File: src/rtl/arith_unit.sv
// arith_unit: registered add/sub/carry/compare/multiply unit with a persistent NZCV flag register.
// Latency: ADD/SUB/ADC/SBC/CMP/reserved take 1 cycle (start edge -> done); MUL takes WIDTH+1 cycles.
// Backpressure: none; start is accepted only while busy=0 and ignored (not sampled) during a MUL.
//
// Ports:
//   clk, reset        rising-edge clock, asynchronous active-high reset
//   start, op, a, b   launch request, opcode and operands (sampled on an accepted start)
//   y, n, z, c, v     registered result and NZCV flags
//   busy, done        MUL in progress; one-cycle pulse per completed operation
module arith_unit #(
  parameter int WIDTH = 32
) (
  input  logic             clk,
  input  logic             reset,
  input  logic             start,
  input  logic [2:0]       op,
  input  logic [WIDTH-1:0] a,
  input  logic [WIDTH-1:0] b,
  output logic [WIDTH-1:0] y,
  output logic             n,
  output logic             z,
  output logic             c,
  output logic             v,
  output logic             busy,
  output logic             done
);

  localparam int CW  = $clog2(WIDTH + 1);
  localparam int MSB = WIDTH - 1;

  localparam logic [2:0] OP_ADD = 3'b000;
  localparam logic [2:0] OP_SUB = 3'b001;
  localparam logic [2:0] OP_ADC = 3'b010;
  localparam logic [2:0] OP_SBC = 3'b011;
  localparam logic [2:0] OP_MUL = 3'b100;
  localparam logic [2:0] OP_CMP = 3'b101;

  typedef enum logic {
    S_IDLE = 1'b0,
    S_MUL  = 1'b1
  } state_t;

  state_t             state_q;
  logic [WIDTH-1:0]   y_q;
  logic               n_q, z_q, c_q, v_q;
  logic               busy_q, done_q;
  logic [CW-1:0]      cnt_q;
  logic [2*WIDTH-1:0] acc_q;
  logic [2*WIDTH-1:0] mcand_q;   // multiplicand, shifted left one place per iteration
  logic [WIDTH-1:0]   mplier_q;  // multiplier, consumed LSB first

  logic               sub_op;
  logic               cin;
  logic [WIDTH-1:0]   b_opnd;
  logic [WIDTH:0]     alu_sum;
  logic [WIDTH-1:0]   alu_res;
  logic               alu_v;
  logic [2*WIDTH-1:0] acc_d;

  // One WIDTH+1 bit adder serves every add/sub flavour: subtraction is a + ~b + cin.
  always_comb begin
    sub_op = (op == OP_SUB) || (op == OP_SBC) || (op == OP_CMP);
    b_opnd = sub_op ? ~b : b;
    case (op)
      OP_ADD:         cin = 1'b0;
      OP_SUB, OP_CMP: cin = 1'b1;
      default:        cin = c_q;   // ADC/SBC chain through the current carry flag
    endcase
    alu_sum = {1'b0, a} + {1'b0, b_opnd} + {{WIDTH{1'b0}}, cin};
    alu_res = alu_sum[WIDTH-1:0];
    if (sub_op) begin
      alu_v = (a[MSB] ^ b[MSB]) & (alu_res[MSB] ^ a[MSB]);
    end else begin
      alu_v = ~(a[MSB] ^ b[MSB]) & (alu_res[MSB] ^ a[MSB]);
    end
    acc_d = mplier_q[0] ? (acc_q + mcand_q) : acc_q;
  end

  always_ff @(posedge clk or posedge reset) begin
    if (reset) begin
      state_q  <= S_IDLE;
      y_q      <= '0;
      n_q      <= 1'b0;
      z_q      <= 1'b0;
      c_q      <= 1'b0;
      v_q      <= 1'b0;
      busy_q   <= 1'b0;
      done_q   <= 1'b0;
      cnt_q    <= '0;
      acc_q    <= '0;
      mcand_q  <= '0;
      mplier_q <= '0;
    end else begin
      done_q <= 1'b0;
      case (state_q)
        S_IDLE: begin
          if (start) begin
            case (op)
              OP_ADD, OP_ADC, OP_SUB, OP_SBC: begin
                y_q    <= alu_res;
                n_q    <= alu_res[MSB];
                z_q    <= (alu_res == '0);
                c_q    <= alu_sum[WIDTH];
                v_q    <= alu_v;
                done_q <= 1'b1;
              end
              OP_CMP: begin
                // Flags only; the result register keeps its previous value.
                n_q    <= alu_res[MSB];
                z_q    <= (alu_res == '0);
                c_q    <= alu_sum[WIDTH];
                v_q    <= alu_v;
                done_q <= 1'b1;
              end
              OP_MUL: begin
                mcand_q  <= {{WIDTH{1'b0}}, a};
                mplier_q <= b;
                acc_q    <= '0;
                cnt_q    <= '0;
                busy_q   <= 1'b1;
                state_q  <= S_MUL;
              end
              default: begin
                // Reserved opcodes are acknowledged as a NOP.
                done_q <= 1'b1;
              end
            endcase
          end
        end
        S_MUL: begin
          acc_q    <= acc_d;
          mcand_q  <= mcand_q << 1;
          mplier_q <= mplier_q >> 1;
          cnt_q    <= cnt_q + CW'(1);
          if (cnt_q == CW'(WIDTH - 1)) begin
            // Last iteration: publish from the freshly accumulated product.
            // Carry is left alone; V reports a product that does not fit WIDTH bits.
            y_q     <= acc_d[WIDTH-1:0];
            n_q     <= acc_d[MSB];
            z_q     <= (acc_d[WIDTH-1:0] == '0);
            v_q     <= (acc_d[2*WIDTH-1:WIDTH] != '0);
            busy_q  <= 1'b0;
            done_q  <= 1'b1;
            state_q <= S_IDLE;
          end
        end
        default: state_q <= S_IDLE;
      endcase
    end
  end

  assign y    = y_q;
  assign n    = n_q;
  assign z    = z_q;
  assign c    = c_q;
  assign v    = v_q;
  assign busy = busy_q;
  assign done = done_q;

endmodule

File: config.mk
export PLATFORM = ihp-sg13g2
export DESIGN_NAME = arith_unit
export DESIGN_NICKNAME = d
export VERILOG_FILES = /design/src/rtl/arith_unit.sv
export SDC_FILE = /design/constraint.sdc
export NUM_CORES = 1
export LEC_CHECK = 0
export ABC_AREA = 1
export BUFFER_PORTS_ARGS = -buffer_cell sg13g2_buf_2
export CORE_ASPECT_RATIO = 0.6
export CORE_MARGIN = 25
export CORE_UTILIZATION = 49
export DETAILED_ROUTE_END_ITERATION = 10
export PLACE_DENSITY_LB_ADDON = 0.3
export SLEW_MARGIN = 30
export SYNTH_ARGS = -nofsm -noshare
export SYNTH_HDL_FRONTEND = slang
export SYNTH_SLANG_ARGS = --single-unit
File: constraint.sdc
create_clock -name clk -period 4.5 [get_ports clk]
set_input_delay 0.675 -clock clk [delete_from_list [all_inputs] [get_ports clk]]
set_output_delay 0.675 -clock clk [all_outputs]
set_load 0.01 [all_outputs]
### Word-level counts from Yosys, hierarchy flattened

Cells that the tools add are included.

* register bits after elaboration: 205
* input bits: 70
* output and inout port bits: 38

* add/sub/neg operators: 4
* eq/ne operators: 11
* multiplexer cells: 44
* bitwise gates (word level): 7
* reduce and logical (&&, ||, !) cells: 14

Operators with widths (number)
* $mux W64: 5
* $pmux W64 S2: 2
* $mux W32: 6
* $pmux W32 S2: 2
* $add A64 B64 Y64: 1
* $logic_not A32 Y1: 2
* $add A32 B32 Y33: 1
* $add A33 B1 Y33: 1
* $not A32 Y32: 1
* $reduce_bool A32 Y1: 1
* $mux W1: 19
* $pmux W1 S2: 7
* $mux W6: 2
* $pmux W6 S2: 1
* $reduce_and A3 Y1: 4
* $add A6 B1 Y6 const B: 1
* $eq A3 B2 Y1 const B: 2
* $eq A3 B3 Y1 const B: 2
* $eq A6 B5 Y1 const B: 1
* $ne A2 B1 Y1 const B: 3
* $reduce_or A5 Y1: 1
* $ne A2 B2 Y1 const B: 2
* $reduce_or A4 Y1: 1
* $eq A3 B1 Y1 const B: 1
* other kinds (7): 11

### Depth between registers and ports, before layout

Gate-level depths: netlist of run 1.

* depth in word-level cells: 12
* depth in mapped cells: 48
* gate-level depth less buffers: 47

### Worst setup path after synthesis of run 1

OpenSTA, ideal clock, no wires.

* path type: input to register
* start: input op[2]
* end: register z_q, in the netlist z
* library setup time: 0.122 ns
* arrival time: 3.291 ns
* data required time: 4.378 ns
* slack: 1.086 ns
* cell stages on the path: 35
* buffers on the path: 1
* cell sequence: nand2_2 nand2_2 buf_8 xor2_1 xor2_1 o21ai_1 nand2_2 nand2_2 nand3_1 nand3_1 nand3_1 nand2_2 nand3_1 nand3b_1 nand2_2 o21ai_1 nand2_1 o21ai_1 nand2_2 o21ai_1 nand2b_1 a21oi_1 nand2_1 nand2_2 nand2_1 nand2_2 nand3_1 nand2_2 xnor2_1 inv_1 nor3_1 nand3_1 nor2_2 nand2_1 a21oi_1

* word-level cells in the longest chain between the ends: 10
* elaborated cells on any way between the ends: 19
* classes of those cells: add/sub (2); eq/ne (5); mux (5); reduce/logical (7)

RTL lines
* start: declaration: line 16 `input logic [2:0] op,`
* $eq A3 B1 Y1 or $eq A3 B2 Y1 (tied branches): line 62, 64, 98
* $logic_or A1 B1 Y1 (2 in a row): line 62 `sub_op = (op == OP_SUB) || (op == OP_SBC) || (op == OP_CMP);`
* $mux W32: line 63 `b_opnd = sub_op ? ~b : b;`
* $add A32 B32 Y33: line 69 `alu_sum = {1'b0, a} + {1'b0, b_opnd} + {{WIDTH{1'b0}}, cin};`
* $add A33 B1 Y33: line 69
* $logic_not A32 Y1: line 102, 110
* $mux W1
* $mux W1: line 97 `if (start) begin`
* $pmux W1 S2: line 95 `case (state_q)`
* end signal: assignment: line 102 `z_q <= (alu_res == '0);`
* end signal: assignment: line 110 `z_q <= (alu_res == '0);`
* end signal: assignment: line 140 `z_q <= (acc_d[WIDTH-1:0] == '0);`
* end: declaration: line 45 `logic n_q, z_q, c_q, v_q;`

Parallel ways exist; a longest one is shown, timed or not. The select of a mux whose other input is x is not followed.
A chain may end at the register's enable or synchronous reset.

### Final worst setup path of run 1

* start: register mcand_q[0]
* end: register v_q, in the netlist v

* word-level cells in the longest chain between the ends: 5

RTL lines
* start: declaration: line 49 `logic [2*WIDTH-1:0] mcand_q;`
* start signal: assignment: line 116 `mcand_q <= {{WIDTH{1'b0}}, a};`
* start signal: assignment: line 132 `mcand_q <= mcand_q << 1;`
* $add A64 B64 Y64: line 76 `acc_d = mplier_q[0] ? (acc_q + mcand_q) : acc_q;`
* $mux W64: line 76
* $reduce_bool A32 Y1: line 141 `v_q <= (acc_d[2*WIDTH-1:WIDTH] != '0);`
* $mux W1: line 135 `if (cnt_q == CW'(WIDTH - 1)) begin`
* $pmux W1 S2: line 95
* end signal: assignment: line 104 `v_q <= alu_v;`
* end signal: assignment: line 112 `v_q <= alu_v;`
* end signal: assignment: line 141
* end: declaration: line 45

Every way passes these cells. The select of a mux whose other input is x is not followed.

==> impl_metrics.py, run 1 <==
metrics = {
    "outcome": {
        "status": "finished clean",
    },
    "sta": {
        "timing_hold_violations_final": 0,
        "period_needed_ns": 3.83,
        "fraction_of_the_cycle_the_final_worst_path_needs": 0.851,
        "clock-skew-final_ns": 0.00844,
        "timing_worst_slew_pin_value_ns": 0.317,
        "report.final.setup_viol": 0,
        "final_layout_setup_total_negative_slack_ns": 0,
        "hold_slack_ns": 0.292,
        "max_freq_mhz": 261,
        "final_max_slew_viols": 0,
        "drv_fanout": 0,
        "rsz0062_at_grt": "no",
        "relSlewSlack": 0.874,
    },
    "worst_setup_path": {
        "crit_path_top_delay_cell": "dfrbpq_1",
        "r2r_start": "mcand_q[0]",
        "critPathArrivalTime_ns": 3.96,
        "flop_to_flop_setup_slack_ns": 0.67,
        "crit_end": "v",
        "crit_path_start": "mcand_q[0]",
        "timing.critical_path.fanout_max": 4,
        "most_prevalent_standard_cell_on_the_critical_path": "nand2_1",
        "timing.critical_path.required_ns": 4.63,
        "crit_path_start_kind": "flop",
        "critPathCaptureType": "flop",
        "worst_r2r_endpoint": "v",
        "critical_path_class": "flop to flop",
        "r2r_cells": 44,
        "max_stage_delay_ns": 0.21,
    },
    "finish": {
        "syn2layout_area_growth_pct": 8.86,
        "register_area_sq_um": 10000,
        "nNetsFinal": 2343,
        "multi_input_gate_area_sq_um": 13500,
        "layout-drive-gt1-share": 0.103,
        "diodes": 0,
        "fillers": 3104,
    },
    "clocking": {
        "clkSinkCount": 205,
        "cts.root.buffer_cell": "buf_16",
        "clk-insertion-delay-late_ns": 0.26,
        "cts_repair_resize_count": 0,
        "clk_pin_slew_ns": 0.02,
        "clock_tree.htree_level_count": 2,
        "hold_buffers": 0,
        "cts_tree": "built",
        "cts_setup_buffers": 0,
        "cts.path.max_buffers": 3,
        "tritoncts.num_buffers": 31,
    },
    "placed_design": {
        "port_buffers": 107,
        "place.gp.congestion": 0.555,
        "hpwlAfterDp_um": 47300,
    },
    "detailed_routing": {
        "drt_iter0_markers": 667,
        "dr_total_vias": 13700,
        "vias_per_cell": 6.01,
        "drt.antenna.violating_nets": 0,
        "drcViolationCount": 0,
        "wl_per_instance_um": 25.4,
        "drt_pass1_iterations": 4,
        "detail_route.wirelength_um": 57800,
    },
    "floorplan": {
        "floorplan.initialDensity": 0.496,
        "die_area_sq_um": 80100,
        "floorplan.rows": 47,
        "core-area_sq_um": 53000,
        "fp.dieH_um": 230,
        "tapCellCount": 0,
        "die_x_um": 349,
        "top_level_ports": 108,
    },
    "yosys": {
        "postSynthCellCount": 2081,
        "synth_flop_cell": "dfrbpq_1",
        "synth-warning-count": 1,
        "synth_area_per_cell_sq_um": 12.6,
        "seq_area_frac_synth": 0.382,
        "synthDominantCellAreaShare": 0.382,
        "synth_area_sq_um": 26300,
        "synth_top_cell_by_area": "dfrbpq_1",
        "synth.top_cells.by_count": "nand2_1 (372), inv_1 (296), nor2_1 (257), o21ai_1 (214), dfrbpq_1 (205)",
        "post_synth_main_area_contributors": "dfrbpq_1 (38%), nand2_1 (10%), o21ai_1 (7.4%)",
        "yosysUniqueCellTypes": 31,
        "synth_fp_nets": 2151,
        "yosysMostFrequentCell": "nand2_1",
        "total_of_flip_flops_plus_latches_after_synthesis": 205,
    },
    "pwr": {
        "finalPower_mw": 5.24,
        "irDropWorstVdd_mv": 9.47,
        "leakagePower_nw": 1660,
        "pwr_density_cell_nw_per_um2": 183,
    },
    "flow_run": {
        "max_cap_violations": 0,
    },
    "global_route": {
        "wire_length_of_the_first_global_routing_pass_um": 90500,
        "grt_pass1_vias": 14400,
        "global_route.overflow_total": 0,
        "grt_max_degree": 9,
        "grt.total_usage": 0.0929,
        "grt_antenna_before_repair": 0,
    },
    "min_path": {
        "worst_hold_path_type": "flop to flop",
    },
}
## report_power, final
part / switching, mW / internal (mW) / total (mW)
clock network: 0.571 / 1.08 / 1.66
registers: 0.0789 / 2.63 / 2.71
logic: 0.538 / 0.340 / 0.878
## critical path, delay by kind of cell, from the launching register on
family                    cells  cell delay (ns)
AOI/OAI and AO/OA             4             0.41
xor gates and xnor gates      1             0.10
buffers and inverters         1             0.06
DFF                           1             0.21
and+or+nand+nor              38             2.93
## area by class of cell
class / count / area share
Inverter: 303 / 0.0581
Clock buffer: 34 / 0.0531
Multi-Input combinational cell: 1495 / 0.471
Sequential cell: 205 / 0.351
Timing Repair Buffer: 237 / 0.0668
## sequential cells by signal (all words and copies together) (netlist names)
register and cells:
v 1, z 1, c 1, state_q 1, mcand_q 64, y 32
acc_q 64, mplier_q 32, n 1, done 1, busy 1, cnt_q 6
## layer usage
metal / GRT usage / vias to the layer above / wire (um)
Metal1: - / 7162 / -
Metal2: 0.195 / 6203 / 26400
Metal3: 0.177 / 289 / 29800
Metal4: 0.00167 / 2 / 1550
Metal5: 0 / - / 12
## worst min-delay path by stage
stage	from	end	slack (ns)	cells after the start
6_report	y[12]	y[12]	0.29	2
5_1_grt	y[15]	y[15]	0.30	2
4_1_cts	y[11]	y[11]	0.29	2
3_5_place_dp	y[1]	y[1]	0.28	2
3_3_place_gp	y[23]	y[23]	0.28	2
2_1_floorplan	mcand_q[35]	mcand_q[36]	0.27	2
## placed cells by master, fill, tap and decap left out, types with 56 or more instances in the layout
master,n
nand2_1,372
inv_1,296
nor2_1,257
o21ai_1,214
dfrbpq_1,205
a21oi_1,158
buf_1,130
buf_2,107
nand2_2,76
a22oi_1,65
nand3_1,58
xnor2_1,56
## through the flow
step,cell area (sq um),setup slack (ns),std cells,utilization
3_5_place_dp,27100,0.475,2240,0.511
3_3_place_gp,27100,0.625,2240,0.511
4_1_cts,28600,0.710,2274,0.540
6_report,28600,0.669,2274,0.540
2_1_floorplan,26300,0.143,2081,-
5_1_grt,28600,0.268,2274,0.540
## cells by family (layout without fill, tap and decap cells)
group,Yosys count,count (layout),synth area share
compound gates,482,482,0.177
xor+xnor,107,107,0.0590
buf+inv,381,574,0.105
flops,205,205,0.382
simple gates,906,906,0.277
No activity file was read; power rests on OpenSTA's default activity.
==> inputs of run 2 (changes only) <==
==> constraint.sdc (replaced) <==
create_clock -name clk -period 4.5 [get_ports clk]
set_input_delay 0.9 -clock clk [delete_from_list [all_inputs] [get_ports clk]]
set_output_delay 0.9 -clock clk [all_outputs]
set_load 0.005 [all_outputs]
==> impl_metrics.py, run 2 (synthesized netlist as in run 1, its figures left out) <==
metrics = {
    "placed_design": {
        "post_dp_cell_area_sq_um": 27100,
        "port_buffers": 107,
        "hpwlAfterDp_um": 46000,
        "placed_cells": 2238,
        "place.gp.congestion": 0.539,
        "dp_worst_setup_slack_ns": 0.230,
    },
    "finish": {
        "register_area_sq_um": 10000,
        "diodes": 0,
        "stdcell_area_sq_um": 28600,
        "final_core_utilization": 0.540,
        "layoutNonFillerInstCount": 2272,
        "layout.cells.most_common": "nand2_1",
        "mostFrequentLayoutCells": "nand2_1 (372), inv_1 (295), nor2_1 (257)",
        "syn2layout_area_growth_pct": 8.81,
        "multi_input_gate_area_sq_um": 13500,
        "nNetsFinal": 2341,
        "layout-drive-gt1-share": 0.104,
        "reg.largest.list": "acc_q: 64 flops, mcand_q: 64 flops",
        "fillers": 3077,
    },
    "global_route": {
        "global_route.overflow_total": 0,
        "grt_max_degree": 9,
        "wire_length_of_the_first_global_routing_pass_um": 88200,
        "grt_pass1_vias": 14100,
        "grt.total_usage": 0.0904,
        "grt_antenna_before_repair": 0,
    },
    "detailed_routing": {
        "vias_per_cell": 5.93,
        "wl_metal3_um": 29600,
        "drt_iter0_markers": 698,
        "wl_per_instance_um": 24.7,
        "routed-wl-metal4_um": 1020,
        "detail_route.wirelength_um": 56100,
        "dr_total_vias": 13500,
        "drcViolationCount": 0,
        "drt.antenna.violating_nets": 0,
        "drt_pass1_iterations": 5,
        "detail_route.wirelength.metal2_um": 25500,
    },
    "worst_setup_path": {
        "timing.critical_path.fanout_max": 8,
        "r2r_start": "acc_q[0]",
        "crit_path_start_kind": "input port",
        "critical-path-top-delay-family": "simple AND/OR/NAND/NOR gates",
        "critical_path.n_buffers_inverters": 3,
        "crit_end": "z",
        "r2r_cells": 45,
        "timing.critical_path.required_ns": 4.63,
        "critical_path_class": "input port to flop",
        "worst_r2r_endpoint": "v",
        "max_stage_delay_ns": 0.21,
        "critPathArrivalTime_ns": 4.18,
        "crit_path_top_delay_cell": "buf_1",
        "crit_path_start": "op[2]",
        "critical_path_depth": 32,
        "critPathCaptureType": "flop",
        "flop_to_flop_setup_slack_ns": 0.66,
    },
    "clocking": {
        "cts_setup_buffers": 0,
        "clkSinkCount": 205,
        "cts_tree": "built",
        "cts_repair_resize_count": 0,
        "clk-insertion-delay-late_ns": 0.26,
        "hold_buffers": 0,
        "tritoncts.num_buffers": 31,
        "cts.path.max_buffers": 3,
        "clk_pin_slew_ns": 0.02,
        "clock_tree.htree_level_count": 2,
        "cts.root.buffer_cell": "buf_16",
    },
    "sta": {
        "final_max_slew_viols": 0,
        "drv_fanout": 0,
        "report.final.setup_viol": 0,
        "final_layout_setup_total_negative_slack_ns": 0,
        "relSlewSlack": 0.843,
        "hold_slack_ns": 0.286,
        "timing_worst_slew_pin_value_ns": 0.394,
        "clock-skew-final_ns": 0.00601,
        "timing_hold_violations_final": 0,
        "setup_slack_after_layout_ns": 0.445,
        "max_freq_mhz": 247,
        "rsz0062_at_grt": "no",
        "fraction_of_the_cycle_the_final_worst_path_needs": 0.901,
        "period_needed_ns": 4.05,
    },
    "outcome": {
        "status": "finished clean",
    },
    "floorplan": {
        "top_level_ports": 108,
        "floorplan.rows": 47,
        "fp.dieH_um": 230,
        "die_area_sq_um": 80100,
        "core-area_sq_um": 53000,
        "tapCellCount": 0,
        "die_x_um": 349,
        "floorplan.initialDensity": 0.496,
    },
    "min_path": {
        "hold_start": "y[7]",
        "worst_hold_path_type": "flop to flop",
    },
    "pwr": {
        "pwr_density_cell_nw_per_um2": 182,
        "power.combinational.fraction": 0.165,
        "finalPower_mw": 5.22,
        "p_sw_frac": 0.223,
        "cell_internal_pwr_mw": 4.05,
        "irDropWorstVdd_mv": 5.24,
        "leakagePower_nw": 1670,
        "seq_power_share": 0.519,
        "power.share.clock": 0.317,
        "power.net_switching_mw": 1.17,
    },
    "flow_run": {
        "max_cap_violations": 0,
    },
}
[run 2: changes by cell type in the layout (fill, tap and decap cells not counted), sizes merged]
cell  before  now
buf      271  269
[run 2: metal layers]
metal / part of all wire / up-vias / track usage
Metal1: - / 7157 / -
Metal2: 0.45 / 6108 / 0.187
Metal3: 0.53 / 201 / 0.175
Metal4: 0.018 / 6 / 0
Metal5: 0.00087 / - / 0
[run 2: power by group through the flow]
stage	clock [mW]	sequential, mW	combinational (mW)
after global routing	1.73	2.72	0.962
final	1.65	2.71	0.859
after floorplan	0	2.71	0.623
after global placement	0	2.72	0.826
after detailed placement	0	2.72	0.846
after CTS	1.66	2.71	0.853
[run 2: tightest hold or removal path: cells and delay by family (launching register included)]
| kind | cells | cell delay (ns) |
|---|---|---|
| flops | 1 | 0.17 |
| simple gates | 1 | 0.04 |
| compound gates | 1 | 0.04 |
[run 2: worst min-delay path by stage]
stage                             end  cells after the start
after floorplan           mcand_q[36]                      2
after global placement           y[1]                      2
after detailed placement         y[7]                      2
after CTS                       y[22]                      2
after global routing             y[7]                      2
final                            y[7]                      2
[run 2: layout make-up]
type	count	share of cell area
sequential	205	0.351
multi-input combinational	1495	0.472
timing repair buffer	235	0.0663
clock buffer	34	0.0531
inverter	303	0.0582
==> inputs of run 3 (changes only) <==
--- a/config.mk
+++ b/config.mk
@@ -6,11 +6,11 @@
 export NUM_CORES = 1
 export LEC_CHECK = 0
 export ABC_AREA = 1
-export BUFFER_PORTS_ARGS = -buffer_cell sg13g2_buf_2
 export CORE_ASPECT_RATIO = 0.6
 export CORE_MARGIN = 25
 export CORE_UTILIZATION = 49
 export DETAILED_ROUTE_END_ITERATION = 10
+export DONT_BUFFER_PORTS = 1
 export PLACE_DENSITY_LB_ADDON = 0.3
 export SLEW_MARGIN = 30
 export SYNTH_ARGS = -nofsm -noshare
==> impl_metrics.py, run 3 (synthesized netlist as in run 1, its figures left out) <==
metrics = {
    "sta": {
        "timing_hold_violations_final": 0,
        "clock-skew-final_ns": 0.00731,
        "final_layout_setup_total_negative_slack_ns": 0,
        "final_max_slew_viols": 0,
        "report.final.setup_viol": 0,
        "max_freq_mhz": 253,
        "drv_fanout": 0,
        "period_needed_ns": 3.96,
        "relSlewSlack": 0.829,
        "fraction_of_the_cycle_the_final_worst_path_needs": 0.880,
        "rsz0062_at_grt": "no",
        "hold_slack_ns": 0.300,
        "timing_worst_slew_pin_value_ns": 0.430,
    },
    "floorplan": {
        "fp.dieH_um": 230,
        "floorplan.rows": 47,
        "die_area_sq_um": 80100,
        "top_level_ports": 108,
        "tapCellCount": 0,
        "die_x_um": 349,
        "floorplan.initialDensity": 0.496,
        "core-area_sq_um": 53000,
    },
    "worst_setup_path": {
        "timing.critical_path.required_ns": 4.63,
        "r2r_start": "mcand_q[1]",
        "critPathArrivalTime_ns": 4.09,
        "max_stage_delay_ns": 0.22,
        "critPathCaptureType": "flop",
        "timing.critical_path.fanout_max": 8,
        "critical_path_class": "input port to flop",
        "crit_path_top_delay_cell": "buf_1",
        "critical-path-top-delay-family": "simple AND/OR/NAND/NOR gates",
        "flop_to_flop_setup_slack_ns": 0.76,
        "r2r_cells": 45,
        "crit_path_start_kind": "input port",
        "worst_r2r_endpoint": "v",
        "critical_path.n_buffers_inverters": 2,
    },
    "clocking": {
        "cts_repair_resize_count": 0,
        "clk_pin_slew_ns": 0.02,
        "hold_buffers": 0,
        "cts_setup_buffers": 0,
        "cts.root.buffer_cell": "buf_16",
        "tritoncts.num_buffers": 31,
        "clkSinkCount": 205,
        "cts.path.max_buffers": 3,
        "clk-insertion-delay-late_ns": 0.26,
        "clock_tree.htree_level_count": 2,
        "cts_tree": "built",
    },
    "detailed_routing": {
        "drcViolationCount": 0,
        "vias_per_cell": 6.12,
        "drt_pass1_iterations": 4,
        "wl_metal3_um": 29900,
        "detail_route.wirelength.metal2_um": 24800,
        "routed-wl-metal4_um": 1140,
        "detail_route.wirelength_um": 55900,
        "drt.antenna.violating_nets": 0,
        "wl_per_instance_um": 25.8,
        "drt_iter0_markers": 628,
        "dr_total_vias": 13300,
    },
    "placed_design": {
        "place.gp.congestion": 0.530,
        "port_buffers": 0,
        "post_dp_cell_area_sq_um": 26200,
        "hpwlAfterDp_um": 46000,
    },
    "finish": {
        "diodes": 0,
        "reg.largest.list": "acc_q: 64 flops, mcand_q: 64 flops",
        "register_area_sq_um": 10000,
        "nNetsFinal": 2235,
        "final_core_utilization": 0.522,
        "layout.cells.most_common": "nand2_1",
        "stdcell_area_sq_um": 27700,
        "layout-drive-gt1-share": 0.0596,
        "multi_input_gate_area_sq_um": 13500,
        "fillers": 3146,
        "syn2layout_area_growth_pct": 5.15,
        "mostFrequentLayoutCells": "nand2_1 (372), inv_1 (295), nor2_1 (257)",
    },
    "global_route": {
        "grt_antenna_before_repair": 0,
        "grt_pass1_vias": 13900,
        "grt_max_degree": 9,
        "wire_length_of_the_first_global_routing_pass_um": 87100,
        "global_route.overflow_total": 0,
        "grt.total_usage": 0.0902,
    },
    "min_path": {
        "worst_hold_path_type": "flop to flop",
        "hold_path_depth": 2,
        "hold_start": "mplier_q[8]",
        "worst_hold_path.endpoint": "mplier_q[8]",
    },
    "flow_run": {
        "max_cap_violations": 0,
    },
    "pwr": {
        "leakagePower_nw": 1710,
        "irDropWorstVdd_mv": 4.22,
        "pwr_density_cell_nw_per_um2": 186,
    },
    "outcome": {
        "status": "finished clean",
    },
}
[run 3: worst max-delay path by stage]
stage	from	to	slack, ns	depth (start not counted)
CTS	op[2]	z	0.64	33
floorplan	op[2]	z	0.86	35
finish	op[2]	z	0.54	33
detailed placement	op[2]	z	0.37	33
global placement	op[2]	z	0.48	31
global route	mcand_q[0]	v	0.30	43
[run 3: stage by stage]
step                setup slack [ns]  instances  total power, mW
floorplan                      0.861       2081             3.34
global placement               0.481       2132             3.48
detailed placement             0.375       2132             3.51
CTS                            0.640       2166             5.15
global route                   0.296       2166             5.34
finish                         0.540       2166             5.15
[run 3: cell type report]
class | count | area share
sequential | 205 | 0.363
clock buffer | 34 | 0.0549
timing repair buffer | 129 | 0.0338
inverter | 303 | 0.0603
multi-input combinational | 1495 | 0.488
[run 3: worst register-to-register path, delay by kind of cell (launching register included)]
family	cells	stage delay [ns]
compound gates	3	0.30
buf+inv	1	0.06
xor+xnor	1	0.11
simple gates	40	2.98
flops	1	0.20
[run 3: report_power, final]
part           internal [mW]  switching [mW]
combinational          0.298           0.482
clock                   1.08           0.567
sequential              2.63          0.0927
total                   4.01            1.14
[run 3: routing by layer]
layer | track usage | part of all wire
Metal5 | 0 | 0.00079
Metal3 | 0.178 | 0.54
Metal2 | 0.182 | 0.44
Metal4 | 0 | 0.020
